[src/rtl/irq_pending_latch_if.sv]
// rtl/irq_pending_latch_if.sv - request/acknowledge bus between pending latch and encoder
//   req_vec   : frozen pending & ~mask snapshot (master -> slave)
//   req_valid : req_vec is valid and held stable (master -> slave)
//   req_ack   : consumer has serviced ack_idx (slave -> master)
//   ack_idx   : index being acknowledged (slave -> master)
//   ack_err   : one-cycle pulse, ack named a bit not set in req_vec (master -> slave)
interface irq_pending_latch_if #(
  parameter int N = 8
);
  localparam int IW = (N > 1) ? $clog2(N) : 1;

  logic [N-1:0]  req_vec;
  logic          req_valid;
  logic          req_ack;
  logic [IW-1:0] ack_idx;
  logic          ack_err;

  modport master (
    output req_vec,
    output req_valid,
    output ack_err,
    input  req_ack,
    input  ack_idx
  );

  modport slave (
    input  req_vec,
    input  req_valid,
    input  ack_err,
    output req_ack,
    output ack_idx
  );
endinterface

[src/rtl/irq_pending_latch.sv]
// rtl/irq_pending_latch.sv - edge-detecting pending latch feeding the priority encoder
//   clk      : single clock, rising edge
//   rst_n    : asynchronous active-low reset
//   irq_in   : raw asynchronous interrupt lines, rising-edge triggered
//   mask_we  : load mask_in into the mask register
//   mask_in  : mask value, 1 = line masked
//   bus      : request/acknowledge bus (irq_pending_latch_if.master)
//   ovf      : sticky lost-edge flags (only with IRQ_OVF_EN defined, else 0)
//   ovf_clr  : clears all ovf bits (ignored without IRQ_OVF_EN)
// Optional feature macro: IRQ_OVF_EN
module irq_pending_latch #(
  parameter int N           = 8,
  parameter int SYNC_STAGES = 2
) (
  input  logic                 clk,
  input  logic                 rst_n,
  input  logic [N-1:0]         irq_in,
  input  logic                 mask_we,
  input  logic [N-1:0]         mask_in,
  irq_pending_latch_if.master  bus,
  output logic [N-1:0]         ovf,
  input  logic                 ovf_clr
);
  localparam int IW = (N > 1) ? $clog2(N) : 1;

  typedef enum logic {
    IDLE    = 1'b0,
    PRESENT = 1'b1
  } state_t;

  state_t       state_q, state_d;
  logic [N-1:0] sync_q [SYNC_STAGES];
  logic [N-1:0] sync_dly_q;
  logic [N-1:0] rise;
  logic [N-1:0] pending_q, pending_d;
  logic [N-1:0] mask_q;
  logic [N-1:0] avail;
  logic [N-1:0] req_vec_q, req_vec_d;
  logic         req_valid_q, req_valid_d;
  logic         ack_err_q, ack_err_d;
  logic [N-1:0] ack_onehot;
  logic         ack_hit;
  logic [N-1:0] clr;

  // Synchronizer chain plus one delay flop for edge detection. Because the
  // delay flop resets to 0, a line already high at reset release is seen as a rise.
  always_ff @(posedge clk or negedge rst_n) begin
    if (!rst_n) begin
      for (int s = 0; s < SYNC_STAGES; s++) begin
        sync_q[s] <= '0;
      end
      sync_dly_q <= '0;
    end else begin
      sync_q[0] <= irq_in;
      for (int s = 1; s < SYNC_STAGES; s++) begin
        sync_q[s] <= sync_q[s-1];
      end
      sync_dly_q <= sync_q[SYNC_STAGES-1];
    end
  end

  assign rise  = sync_q[SYNC_STAGES-1] & ~sync_dly_q;
  assign avail = pending_q & ~mask_q;

  // Out-of-range ack_idx values decode to an all-zero one-hot, so they can
  // never hit req_vec and naturally fall into the ack_err path.
  always_comb begin
    ack_onehot = '0;
    for (int i = 0; i < N; i++) begin
      ack_onehot[i] = (bus.ack_idx == IW'(i));
    end
  end

  assign ack_hit = |(ack_onehot & req_vec_q);

  always_comb begin
    state_d     = state_q;
    req_vec_d   = req_vec_q;
    req_valid_d = req_valid_q;
    ack_err_d   = 1'b0;
    clr         = '0;
    case (state_q)
      IDLE: begin
        // req_ack is deliberately ignored here.
        if (|avail) begin
          state_d     = PRESENT;
          req_vec_d   = avail;
          req_valid_d = 1'b1;
        end
      end
      PRESENT: begin
        if (bus.req_ack) begin
          if (ack_hit) begin
            clr = ack_onehot;
          end else begin
            ack_err_d = 1'b1;
          end
          state_d     = IDLE;
          req_vec_d   = '0;
          req_valid_d = 1'b0;
        end
      end
      default: begin
        state_d     = IDLE;
        req_vec_d   = '0;
        req_valid_d = 1'b0;
      end
    endcase
  end

  // A new edge on the bit being cleared wins: it is ORed in after the clear.
  assign pending_d = (pending_q & ~clr) | rise;

  always_ff @(posedge clk or negedge rst_n) begin
    if (!rst_n) begin
      state_q     <= IDLE;
      pending_q   <= '0;
      mask_q      <= '0;
      req_vec_q   <= '0;
      req_valid_q <= 1'b0;
      ack_err_q   <= 1'b0;
    end else begin
      state_q     <= state_d;
      pending_q   <= pending_d;
      req_vec_q   <= req_vec_d;
      req_valid_q <= req_valid_d;
      ack_err_q   <= ack_err_d;
      if (mask_we) begin
        mask_q <= mask_in;
      end
    end
  end

  assign bus.req_vec   = req_vec_q;
  assign bus.req_valid = req_valid_q;
  assign bus.ack_err   = ack_err_q;

`ifdef IRQ_OVF_EN
  logic [N-1:0] ovf_q;

  // An edge is lost when the bit is already pending and is not being
  // cleared this cycle. A fresh overflow beats ovf_clr in the same cycle.
  always_ff @(posedge clk or negedge rst_n) begin
    if (!rst_n) begin
      ovf_q <= '0;
    end else begin
      ovf_q <= (ovf_clr ? '0 : ovf_q) | (rise & pending_q & ~clr);
    end
  end

  assign ovf = ovf_q;
`else
  logic unused_ovf_clr;

  assign unused_ovf_clr = ovf_clr;
  assign ovf            = '0;
`endif

endmodule

[src/flat_wrapper.sv]
// flat-port wrapper written by rule: the top's interface ports become plain ports
module irq_pending_latch_flat 
#(
  parameter int N           = 8,
  parameter int SYNC_STAGES = 2
)
  (clk, rst_n, irq_in, mask_we, mask_in, ovf, ovf_clr, bus_req_vec, bus_req_valid, bus_ack_err, bus_req_ack, bus_ack_idx);
  irq_pending_latch_if #(.N(N)) bus_i ();
  input  logic clk;
  input  logic rst_n;
  input  logic [N-1:0] irq_in;
  input  logic mask_we;
  input  logic [N-1:0] mask_in;
  output logic [N-1:0] ovf;
  input  logic ovf_clr;
  output wire logic [$bits(bus_i.req_vec)-1:0] bus_req_vec;
  output wire logic [$bits(bus_i.req_valid)-1:0] bus_req_valid;
  output wire logic [$bits(bus_i.ack_err)-1:0] bus_ack_err;
  input wire logic [$bits(bus_i.req_ack)-1:0] bus_req_ack;
  input wire logic [$bits(bus_i.ack_idx)-1:0] bus_ack_idx;
  assign bus_req_vec = bus_i.req_vec;
  assign bus_req_valid = bus_i.req_valid;
  assign bus_ack_err = bus_i.ack_err;
  assign bus_i.req_ack = bus_req_ack;
  assign bus_i.ack_idx = bus_ack_idx;
  irq_pending_latch #(.N(N), .SYNC_STAGES(SYNC_STAGES)) u_core (.clk(clk), .rst_n(rst_n), .irq_in(irq_in), .mask_we(mask_we), .mask_in(mask_in), .bus(bus_i), .ovf(ovf), .ovf_clr(ovf_clr));
endmodule
[config.mk]
export PLATFORM = ihp-sg13g2
export DESIGN_NAME = irq_pending_latch_flat
export DESIGN_NICKNAME = d
export VERILOG_FILES = /design/src/rtl/irq_pending_latch_if.sv /design/src/rtl/irq_pending_latch.sv /design/src/flat_wrapper.sv
export SDC_FILE = /design/constraint.sdc
export NUM_CORES = 1
export LEC_CHECK = 0
export BUFFER_PORTS_ARGS = -buffer_cell sg13g2_buf_2
export CORE_MARGIN = 35
export CORE_UTILIZATION = 30
export DETAILED_ROUTE_END_ITERATION = 6
export GPL_TIMING_DRIVEN = 0
export HOLD_SLACK_MARGIN = 0.06
export SYNTH_ARGS = -nofsm -noshare
export SYNTH_HDL_FRONTEND = slang
export SYNTH_SLANG_ARGS = --single-unit
[constraint.sdc]
create_clock -name clk -period 1.66 [get_ports clk]
set_input_delay 0.249 -clock clk [delete_from_list [all_inputs] [get_ports clk]]
set_output_delay 0.249 -clock clk [all_outputs]
set_load 0.01 [all_outputs]
Word-level counts from Yosys, hierarchy flattened
Cells that the tools add are included.

word-level totals
  RAM bits = 0
  input bits = 24
  latch bits = 0
  ROM bits = 0
  register bits after elaboration = 51
  word-level logic and storage cells = 46
  output and inout bits = 18
  memories kept = 0

cells by class
  magnitude comparators = 0
  reduce and logical (&&, ||, !) cells = 4
  multiply operators = 0
  bitwise gates (word level) = 9
  add/subtract/negate cells = 0
  shift-type cells = 0
  eq/ne operators = 9
  multiplexer cells = 15
  divide/modulo/power cells = 0

operators with widths
  kind                                                   count
  2-to-1 mux 8 bit                                       5
  bitwise AND 8 bit                                      4
  inverter 8 bit                                         3
  one-hot mux 8 bit (2 select lines)                     1
  OR reduction 8 bit                                     2
  equality test 3 bit, second input constant             4
  OR 8 bit                                               1
  2-to-1 mux 1 bit                                       7
  equality test 3 x 2 -> 1 bit, second input constant    2
  one-hot mux 1 bit (2 select lines)                     2
  equality test 3 x 1 -> 1 bit, second input constant    1
  logical NOT 3 bit                                      1
  inequality test 2 x 1 -> 1 bit, second input constant  1
  inequality test 2 bit, second input constant           1
  AND reduction 2 bit                                    1
  inverter 1 bit                                         1

Depth between registers and ports, before layout
Gate-level depths: netlist of the first run.

  depth after elaboration = 9
  depth in mapped cells = 5
  depth with buffers taken out = 4

Least setup slack after synthesis of the first run
No wires, ideal clock.

  kind = register to register
  start = register u_core.mask_q[7]
  end = register u_core.req_vec_q[0], in the netlist u_core.bus.req_vec[0]
  arrival = 0.650 ns
  path slack = 0.893 ns
  setup time = 0.117 ns
  cell stages (with the launch flop) = 5
  buffers on the path = 0
  data required time = 1.543 ns
  cells stage by stage = dfrbpq_1 nand2b_1 nand4_1 nor2_2 a21o_1

between the ends
  cells in the longest elaborated chain, start to end = 5

ends and longest elaborated chain
  item                                      line                      source
  start: declaration                        irq_pending_latch.sv:36   logic [N-1:0] mask_q;
  start signal: assignment                  irq_pending_latch.sv:129  mask_q <= mask_in;
  inverter 8 bit                            irq_pending_latch.sv:63   assign avail = pending_q & ~mask_q;
  bitwise AND 8 bit                         irq_pending_latch.sv:63
  OR reduction 8 bit                        irq_pending_latch.sv:85   if (|avail) begin
  inequality test 2 x 1 -> 1 bit (no line)  --
  AND reduction 2 bit (no line)             --
  end signal: assignment                    irq_pending_latch.sv:125  req_vec_q <= req_vec_d;
  end: declaration                          irq_pending_latch.sv:38   logic [N-1:0] req_vec_q, req_vec_d;

No other way between the ends.
A chain may end at the register's enable or synchronous reset.

Worst setup path in the final report of the first run
  start = register u_core.state_q
  end = register u_core.req_vec_q[3], in the netlist u_core.bus.req_vec[3]

between the ends
  cells in the longest elaborated chain, start to end = 3
  elaborated cells between the ends (all ways) = 5
  classes of those cells = eq/ne: 2; mux: 1; bitwise: 1; reduce/logical: 1

ends and longest elaborated chain
  item                                      line                      source
  start: declaration                        irq_pending_latch.sv:31   state_t state_q, state_d;
  start signal: assignment                  irq_pending_latch.sv:123  state_q <= state_d;
  inverter 1 bit                            irq_pending_latch.sv:82   case (state_q)
  inequality test 2 x 1 -> 1 bit (no line)  --
  AND reduction 2 bit (no line)             --

Parallel ways exist; a longest one is shown, timed or not.

==> impl_metrics.py, run 1 <==
metrics = {
    "route": {
        "wl_per_cell_um": 28.14,
        "drc_errors": 0,
        "viasPerCell": 5.449,
        "dr.first_iter.drc_count": 23,
        "wl_um": 6332,
        "dr.pass1.iters": 4,
        "ant_nets": 0,
        "routed-via-count": 1226,
    },
    "synth": {
        "yosysUniqueCellTypes": 20,
        "synth_cells": 161,
        "yosys.area_share.simple": 0.1127,
        "synth_comb_area_leader": "simple AND/OR/NAND/NOR gates",
        "yosysWarnings": 1,
        "synth_xor_area_frac": 0,
        "avgSynthCellArea_um2": 22.00,
        "synth_compound_area_frac": 0.09529,
        "ys_seq_elements": 51,
        "synth_seq_area_share": 0.7054,
        "syn_area_um2": 3542,
        "synthMuxAreaShare": 0.04150,
    },
    "worst_setup_path": {
        "required_ps": 1780,
        "path_class": "flop to flop",
        "endpoint_kind": "flop",
        "worst_path_largest_cell_delay_ps": 190,
        "crit_fanout": 8,
        "crit_path_frequent_cell": "buf_1",
        "cp-start-kind": "flop",
        "crit_chain": "buf_4 -> buf_1 -> buf_1 -> buf_1 -> nor2b_1 -> a21o_1",
        "slowest_stage": "dfrbpq_1",
        "cp.arrival_ps": 1170,
        "cp_top_family": "buffers and inverters",
        "critical_path_buf_inv_count": 4,
    },
    "clock_network": {
        "postCtsSetupBuffers": 0,
        "cts.path.max_buffers": 2,
        "clkLatencyLatePin_ps": 230,
        "cts_resized": 0,
        "cts_buffers": 9,
        "cts_tree": "built",
        "htree_levels": 3,
        "cts_root_buffer": "buf_4",
        "cts_hold_repair.buffers": 0,
        "clk_pin_slew_ps": 50,
        "cts_sinks": 51,
    },
    "sta": {
        "rsz0062_at_grt": "no",
        "fin_crit_ps": 1049,
        "slew-limit-headroom": 0.8994,
        "fin_tns_setup_ps": 0,
        "finalCritPeriodShare": 0.6320,
        "skew_ps": 2.547,
        "finalHoldViolations": 0,
        "drv_fanout": 0,
        "fmax_mhz": 953.2,
        "tightest_slew_ps": 252.3,
        "holdWs_ps": 98.95,
        "setup_viol": 0,
        "maxSlewViolCount": 0,
    },
    "floorplanning": {
        "start_util": 0.3085,
        "row_count": 28,
        "dieArea_um2": 31920,
        "die_w_um": 178.7,
        "pin_count": 42,
        "taps": 0,
        "fp.dieH_um": 178.7,
        "coreArea_um2": 11480,
    },
    "power_and_ir_drop": {
        "p_leak_uw": 0.4778,
        "ir_worst_vdd_uv": 5984,
        "p_per_area_nw_per_um2": 571.4,
    },
    "layout": {
        "nets": 246,
        "area_growth_pct": 16.29,
        "utilization": 0.3587,
        "final_common_cell": "dfrbpq_1",
        "fin_area_um2": 4119,
        "diodes": 0,
        "final_cell_mix": "dfrbpq_1 (51), buf_2 (31), o21ai_1 (25)",
        "drive_gt1_frac": 0.2000,
    },
    "global_route": {
        "grt_util_all_layers": 0.02844,
        "grt_pass1_wl_um": 9540,
        "antenna_found_initial": 0,
        "grt_overflow": 0,
        "grt_pass1_vias": 1356,
        "grt_max_degree": 9,
    },
    "placed_design": {
        "hpwl_um": 5068,
        "place_area_um2": 3961,
        "io_buffers": 31,
        "gp_congestion": 0.5189,
    },
    "job": {
        "max_cap_viol_count": 0,
    },
    "hold_path": {
        "hp-class": "primary input to flop",
    },
    "run_status": {
        "outcome": "complete, no violations",
    },
}
## synth_stat cells (all sizes together)
master | number | area share
dfrbpq | 51 | 0.71
o21ai | 25 | 0.064
inv | 12 | 0.018
buf | 11 | 0.025
nand2 | 11 | 0.024
nor2b | 10 | 0.027
a21o | 8 | 0.029
mux2 | 8 | 0.041
nand2b | 8 | 0.020
nand4 | 7 | 0.022
nand3 | 5 | 0.013
nor2 | 2 | 0.0051
a21oi | 1 | 0.0026
nor3 | 1 | 0.0026
tielo | 1 | 0.0020
## sequential cells by signal, indices dropped and copies added (netlist names)
signal,flops
u_core.bus.req_vec,8
u_core.mask_q,8
u_core.sync_q,16
u_core.pending_q,8
u_core.bus.ack_err,1
u_core.state_q,1
u_core.bus.req_valid,1
u_core.sync_dly_q,8
## logic make-up after synthesis
family / after synthesis
compound gates: 34
mux: 8
other cells: 1
buf+inv: 23
flops: 51
simple gates: 44
## area by class of cell
| type | instances | area, um2 |
|---|---|---|
| Multi-Input combinational cell | 86 | 883.6 |
| Clock buffer | 9 | 130.6 |
| Clock inverter | 5 | 27.22 |
| Inverter | 12 | 65.32 |
| Timing Repair Buffer | 43 | 368.3 |
| Fill cell | 740 | 7363 |
| Tie cell | 8 | 58.06 |
| Sequential cell | 51 | 2498 |
| Buffer | 11 | 87.09 |
## routing by layer
layer	GRT usage	vias up	wire length, um
Metal5	0	-	0
Metal4	0	0	16
Metal3	0.05518	7	3411
Metal2	0.05865	525	2905
Metal1	-	694	-
## power breakdown
part           switching [uW]  internal [uW]
registers                27.8           1700
logic                    86.1           81.4
clock network             252            209
total                     366           1990
## per-stage QoR
step	setup WS [ps]	total power, uW	std cells
2_1_floorplan	893.0	1826	168
3_3_place_gp	558.0	1904	199
3_5_place_dp	546.6	1914	211
4_1_cts	611.7	2376	225
5_1_grt	526.3	2445	225
6_report	610.9	2353	225
## worst reg2reg max path: stages, from the launching register on
cell and delay (ps):
dfrbpq_1 190, buf_4 90, buf_1 170, buf_1 140, buf_1 170, nor2b_1 70, a21o_1 110
## final timing paths
check	startpoint	slack, ps	endpoint	depth (start not counted)
worst max-delay path	u_core.state_q	610	u_core.bus.req_vec[3]	6
worst min-delay path	irq_in[7]	100	u_core.sync_q[15]	1
worst max register to register	u_core.state_q	610	u_core.bus.req_vec[3]	6
worst min register to register	u_core.sync_q[12]	190	u_core.sync_q[4]	0
max in group asynchronous	rst_n	810	u_core.mask_q[2]	4
min in group asynchronous	rst_n	320	u_core.sync_dly_q[1]	2
Power figures use the tool's default switching activity.
==> run 2: changes to the inputs <==
==> constraint.sdc (replaced) <==
create_clock -name clk -period 1 [get_ports clk]
set_input_delay 0.15 -clock clk [delete_from_list [all_inputs] [get_ports clk]]
set_output_delay 0.15 -clock clk [all_outputs]
set_load 0.01 [all_outputs]
==> run 2 against run 1 <==
  * Count of clock-buffer cells in the layout did not move
  * Design area grew 3.5%
  * Non-clock buffer count increased by 8
  * Sequential cell count stayed put
  * Critical path depth stayed put
  * Clock power up 66%
  * Worst setup slack got worse by 540 ps
  * Routed wire length is 0.65% higher
  * Power rose by 67%
  * Combinational power increased by 79%
  * Hold slack improved by 8.0 ps
==> impl_metrics.py, run 2 (same netlist as run 1, synthesis figures left out) <==
metrics = {
    "sta": {
        "fmax_mhz": 1072,
        "skew_ps": 2.301,
        "finalCritPeriodShare": 0.9325,
        "fin_crit_ps": 932.5,
        "maxSlewViolCount": 0,
        "finalHoldViolations": 0,
        "setup_viol": 0,
        "drv_fanout": 0,
        "tightest_slew_ps": 255.9,
        "slew-limit-headroom": 0.8979,
        "rsz0062_at_grt": "no",
    },
    "floorplanning": {
        "pin_count": 42,
        "coreArea_um2": 11480,
        "start_util": 0.3085,
        "die_w_um": 178.7,
        "taps": 0,
        "fp.dieH_um": 178.7,
        "row_count": 28,
        "dieArea_um2": 31920,
    },
    "layout": {
        "fin_cells": 233,
        "fillers": 730,
        "final_common_cell": "dfrbpq_1",
        "fin_area_um2": 4262,
        "final_cell_mix": "dfrbpq_1 (51), buf_2 (34), o21ai_1 (25)",
        "area_growth_pct": 20.34,
        "largest_register_ffs": 16,
        "diodes": 0,
        "top_register": "u_core.sync_q",
        "nets": 254,
        "drive_gt1_frac": 0.2103,
    },
    "route": {
        "routed-via-count": 1237,
        "dr.first_iter.drc_count": 27,
        "drc_errors": 0,
        "ant_nets": 0,
        "drt-metal2-wl_um": 2996,
        "wl_um": 6373,
        "viasPerCell": 5.309,
        "metal4_wirelength_um": 3,
        "wl_per_cell_um": 27.35,
        "wl_metal3_um": 3374,
        "dr.pass1.iters": 4,
    },
    "global_route": {
        "grt_pass1_wl_um": 9554,
        "grt_max_degree": 9,
        "grt_pass1_vias": 1375,
        "antenna_found_initial": 0,
        "grt_util_all_layers": 0.02835,
        "grt_overflow": 0,
    },
    "placed_design": {
        "place_area_um2": 3961,
        "hpwl_um": 5068,
        "gp_congestion": 0.5189,
        "io_buffers": 31,
        "post-place-cells": 211,
    },
    "clock_network": {
        "cts_tree": "built",
        "clkLatencyLatePin_ps": 230,
        "htree_levels": 3,
        "cts_root_buffer": "buf_4",
        "cts_buffers": 9,
        "cts_sinks": 51,
        "cts.path.max_buffers": 2,
        "clk_pin_slew_ps": 50,
    },
    "worst_setup_path": {
        "startpoint": "u_core.state_q",
        "required_ps": 1120,
        "cp-start-kind": "flop",
        "reg2reg_setup_slack_ps": 70,
        "cp.arrival_ps": 1050,
        "crit_fanout": 8,
        "reg2reg_from": "u_core.state_q",
        "path_class": "flop to flop",
        "endpoint_kind": "flop",
    },
    "power_and_ir_drop": {
        "p_per_area_nw_per_um2": 921.8,
        "ir_worst_vdd_uv": 9933,
        "p_leak_uw": 0.4720,
    },
    "run_status": {
        "outcome": "complete, no violations",
    },
    "hold_path": {
        "holdCritStartpoint": "mask_in[0]",
        "hp-class": "primary input to flop",
    },
    "job": {
        "max_cap_viol_count": 0,
    },
}
run 2: cell types whose count changed in the layout (fill, tap and decap cells not counted):
cell,before,now
buf_1,22,18
buf_4,10,11
dlygate4sd3_1,0,8
buf_2,31,34
run 2: final timing paths:
path                                               to  depth (start not counted)
worst max-delay path            u_core.bus.req_vec[3]                          6
worst min-delay path                 u_core.mask_q[0]                          2
worst max register to register  u_core.bus.req_vec[3]                          6
worst min register to register       u_core.sync_q[4]                          0
max in group asynchronous            u_core.mask_q[2]                          4
min in group asynchronous        u_core.sync_dly_q[1]                          2
run 2: power by group:
group / internal (uW) / total [uW] / switching (uW)
logic: 154 / 301 / 147
clock network: 346 / 764 / 417
registers: 2820 / 2860 / 47.3
run 2: metrics by stage:
step	hold WS [ps]	utilization	setup TNS, ps	worst slack [ps]	total power (uW)
floorplan	182.2	-	0	233.0	3031
global placement	184.4	0.3374	-26.10	-2.984	3160
detailed placement	184.2	0.3450	-302.8	-26.04	3177
CTS	93.80	0.3704	0	20.34	3965
global route	79.31	0.3712	0	6.696	4081
finish	107.0	0.3712	0	67.47	3929
run 2: final cells by class:
cell class                      instances  area [um2]  share of cell area
Buffer                                 11       87.09             0.02043
Clock buffer                            9       130.6             0.03065
Clock inverter                          5       27.22            0.006386
Inverter                               12       65.32             0.01533
Multi-Input combinational cell         86       883.6              0.2073
Sequential cell                        51        2498              0.5862
Tie cell                                8       58.06             0.01362
Timing Repair Buffer                   51       511.7              0.1201
run 2: critical path: stages (launching register included):
cell and delay, ps:
dfrbpq_1 190, buf_4 90, buf_2 120, buf_1 120, buf_2 130, nor2b_1 50
a21o_1 110
run 2: routing by layer:
metal	part of all wire	up-vias	global-route usage
Metal1	-	710	-
Metal2	0.47	525	0.05837
Metal3	0.53	2	0.05507
Metal4	0.00047	0	0
Metal5	0	-	0
run 2: repair_timing:
item / CTS / global route
gates resized for setup: 2 / 3
setup buffers: 0 / 0
endpoints found under the setup margin: 14 / 14
hold buffers: 8 / 0
endpoints found under the hold margin: 8 / 0
==> run 3: changes to the inputs <==
--- a/config.mk
+++ b/config.mk
@@ -7,10 +7,11 @@
 export LEC_CHECK = 0
 export BUFFER_PORTS_ARGS = -buffer_cell sg13g2_buf_2
 export CORE_MARGIN = 35
-export CORE_UTILIZATION = 30
+export CORE_UTILIZATION = 53
 export DETAILED_ROUTE_END_ITERATION = 6
 export GPL_TIMING_DRIVEN = 0
 export HOLD_SLACK_MARGIN = 0.06
+export PLACE_DENSITY = 0.8
 export SYNTH_ARGS = -nofsm -noshare
 export SYNTH_HDL_FRONTEND = slang
 export SYNTH_SLANG_ARGS = --single-unit
==> run 3 against run 2 <==
  * Via count up 8.2%
  * Largest cell class unchanged
  * Clock skew is 2.7 ps higher
  * Non-clock buffer count stayed put
  * Count of clock-buffer cells in the layout is the same
  * Highest routed layer is now Metal5
  * Critical path type unchanged
  * Hold slack improved by 3.3 ps
  * Critical path depth unchanged
==> impl_metrics.py, run 3 (same netlist as run 1, synthesis figures left out) <==
metrics = {
    "run_status": {
        "outcome": "complete, no violations",
    },
    "layout": {
        "drive_gt1_frac": 0.2103,
        "seq_area_um2": 2498,
        "final_common_cell": "dfrbpq_1",
        "diodes": 0,
        "largest_register_ffs": 16,
        "fillers": 281,
        "area_growth_pct": 20.34,
        "top_register": "u_core.sync_q",
        "nets": 254,
        "final_cell_mix": "dfrbpq_1 (51), buf_2 (34), o21ai_1 (25)",
        "multi_input_area_um2": 883.6,
        "fin_cells": 233,
    },
    "worst_setup_path": {
        "cp-endpoint": "u_core.pending_q[0]",
        "startpoint": "u_core.state_q",
        "reg2reg_from": "u_core.state_q",
        "path_class": "flop to flop",
        "reg2reg_depth": 6,
        "endpoint_kind": "flop",
        "rr_endpoint": "u_core.pending_q[0]",
        "required_ps": 1110,
        "cp.arrival_ps": 1050,
        "reg2reg_setup_slack_ps": 60,
        "cp-start-kind": "flop",
        "crit_fanout": 8,
    },
    "placed_design": {
        "hpwl_um": 5190,
        "io_buffers": 31,
        "post-place-cells": 211,
        "gp_congestion": 0.5236,
    },
    "sta": {
        "maxSlewViolCount": 0,
        "rsz0062_at_grt": "no",
        "slew-limit-headroom": 0.9009,
        "tightest_slew_ps": 248.4,
        "fin_crit_ps": 940.0,
        "finalCritPeriodShare": 0.9400,
        "fmax_mhz": 1064,
        "drv_fanout": 0,
        "skew_ps": 5.011,
        "finalHoldViolations": 0,
        "holdWs_ps": 110.2,
        "setup_viol": 0,
    },
    "power_and_ir_drop": {
        "switching_power_uw": 607.1,
        "internal-power_uw": 3318,
        "comb_power_share": 0.078,
        "pwr-share-clk": 0.192,
        "seq_power_share": 0.730,
        "p_leak_uw": 0.1471,
        "ir_worst_vdd_uv": 8720,
        "p_per_area_nw_per_um2": 921.0,
        "swShare": 0.1547,
    },
    "floorplanning": {
        "fp.dieH_um": 151.7,
        "die_w_um": 151.7,
        "start_util": 0.5741,
        "pin_count": 42,
        "taps": 0,
        "dieArea_um2": 23030,
        "row_count": 20,
        "coreArea_um2": 6169,
    },
    "global_route": {
        "grt_max_degree": 9,
        "grt_pass1_vias": 1336,
        "grt_util_all_layers": 0.03763,
        "grt_overflow": 0,
        "antenna_found_initial": 0,
        "grt_pass1_wl_um": 9554,
    },
    "clock_network": {
        "cts_tree": "built",
        "cts.path.max_buffers": 2,
        "cts_root_buffer": "buf_4",
        "postCtsSetupBuffers": 0,
        "cts_buffers": 9,
        "clk_pin_slew_ps": 50,
        "cts_sinks": 51,
        "htree_levels": 3,
        "clkLatencyLatePin_ps": 230,
    },
    "route": {
        "dr.pass1.iters": 4,
        "drt-metal2-wl_um": 3096,
        "dr.first_iter.drc_count": 128,
        "drc_errors": 0,
        "viasPerCell": 5.747,
        "wl_per_cell_um": 27.37,
        "ant_nets": 0,
        "wl_um": 6377,
        "metal4_wirelength_um": 381,
        "routed-via-count": 1339,
        "wl_metal3_um": 2877,
    },
    "hold_path": {
        "hp-class": "primary input to flop",
    },
    "job": {
        "max_cap_viol_count": 0,
    },
}
-- run 3: cell counts in the layout (fill, tap and decap cells not counted) --
Identical to the previous run, type by type.
-- run 3: final cells by class --
type / count / area share
plain buffers: 11 / 0.02043
clock buffers: 9 / 0.03065
clock inverters: 5 / 0.006386
inverters: 12 / 0.01533
multi-input cells: 86 / 0.2073
flip-flops and latches: 51 / 0.5862
tie cells: 8 / 0.01362
repair buffers: 51 / 0.1201
-- run 3: worst min path at each step --
stage / slack, ps / depth (start not counted) / startpoint / end
final: 110 / 2 / mask_in[6] / u_core.mask_q[6]
after global placement: 180 / 0 / u_core.sync_q[14] / u_core.sync_q[6]
after floorplan: 180 / 0 / irq_in[2] / u_core.sync_q[10]
after CTS: 100 / 2 / mask_in[6] / u_core.mask_q[6]
after detailed placement: 180 / 0 / u_core.sync_q[11] / u_core.sync_q[3]
after global routing: 90 / 2 / mask_in[3] / u_core.mask_q[3]
-- run 3: metrics by stage --
step / area (um2) / setup TNS [ps] / total power [uW] / utilization / worst slack [ps]
after floorplan: 3593 / 0 / 3031 / - / 233.0
after global routing: 4262 / 0 / 4059 / 0.6909 / 13.26
after detailed placement: 3961 / -626.7 / 3181 / 0.6421 / -59.70
after global placement: 3874 / 0 / 3152 / 0.6279 / 38.56
after CTS: 4255 / 0 / 3953 / 0.6897 / 5.836
final: 4262 / 0 / 3926 / 0.6909 / 60.04
-- run 3: worst max-delay path, stage by stage, from the launching register on --
cell,delay [ps]
dfrbpq_1,200
buf_4,100
buf_4,110
nand2_2,70
buf_2,130
o21ai_1,140
o21ai_1,70
-- run 3: repair_timing --
| action | 4_1_cts | 5_1_grt |
|---|---|---|
| pin swaps | 0 | 2 |
| hold buffers | 8 | 0 |
| hold endpoints to repair | 8 | 0 |
| gates resized for setup | 3 | 2 |
| gates cloned | 0 | 0 |
| setup endpoints to repair | 14 | 12 |
-- run 3: power groups by stage --
stage / Sequential [uW] / Combinational [uW] / Clock (uW)
CTS: 2870 / 305 / 781
finish: 2870 / 306 / 754
global route: 2870 / 334 / 852
global placement: 2890 / 260 / 0
detailed placement: 2900 / 283 / 0
floorplan: 2890 / 140 / 0
-- run 3: layer usage --
metal,GRT usage,share of wire
Metal2,0.09374,0.49
Metal3,0.06026,0.45
Metal4,0,0.060
Metal5,0,0.0033
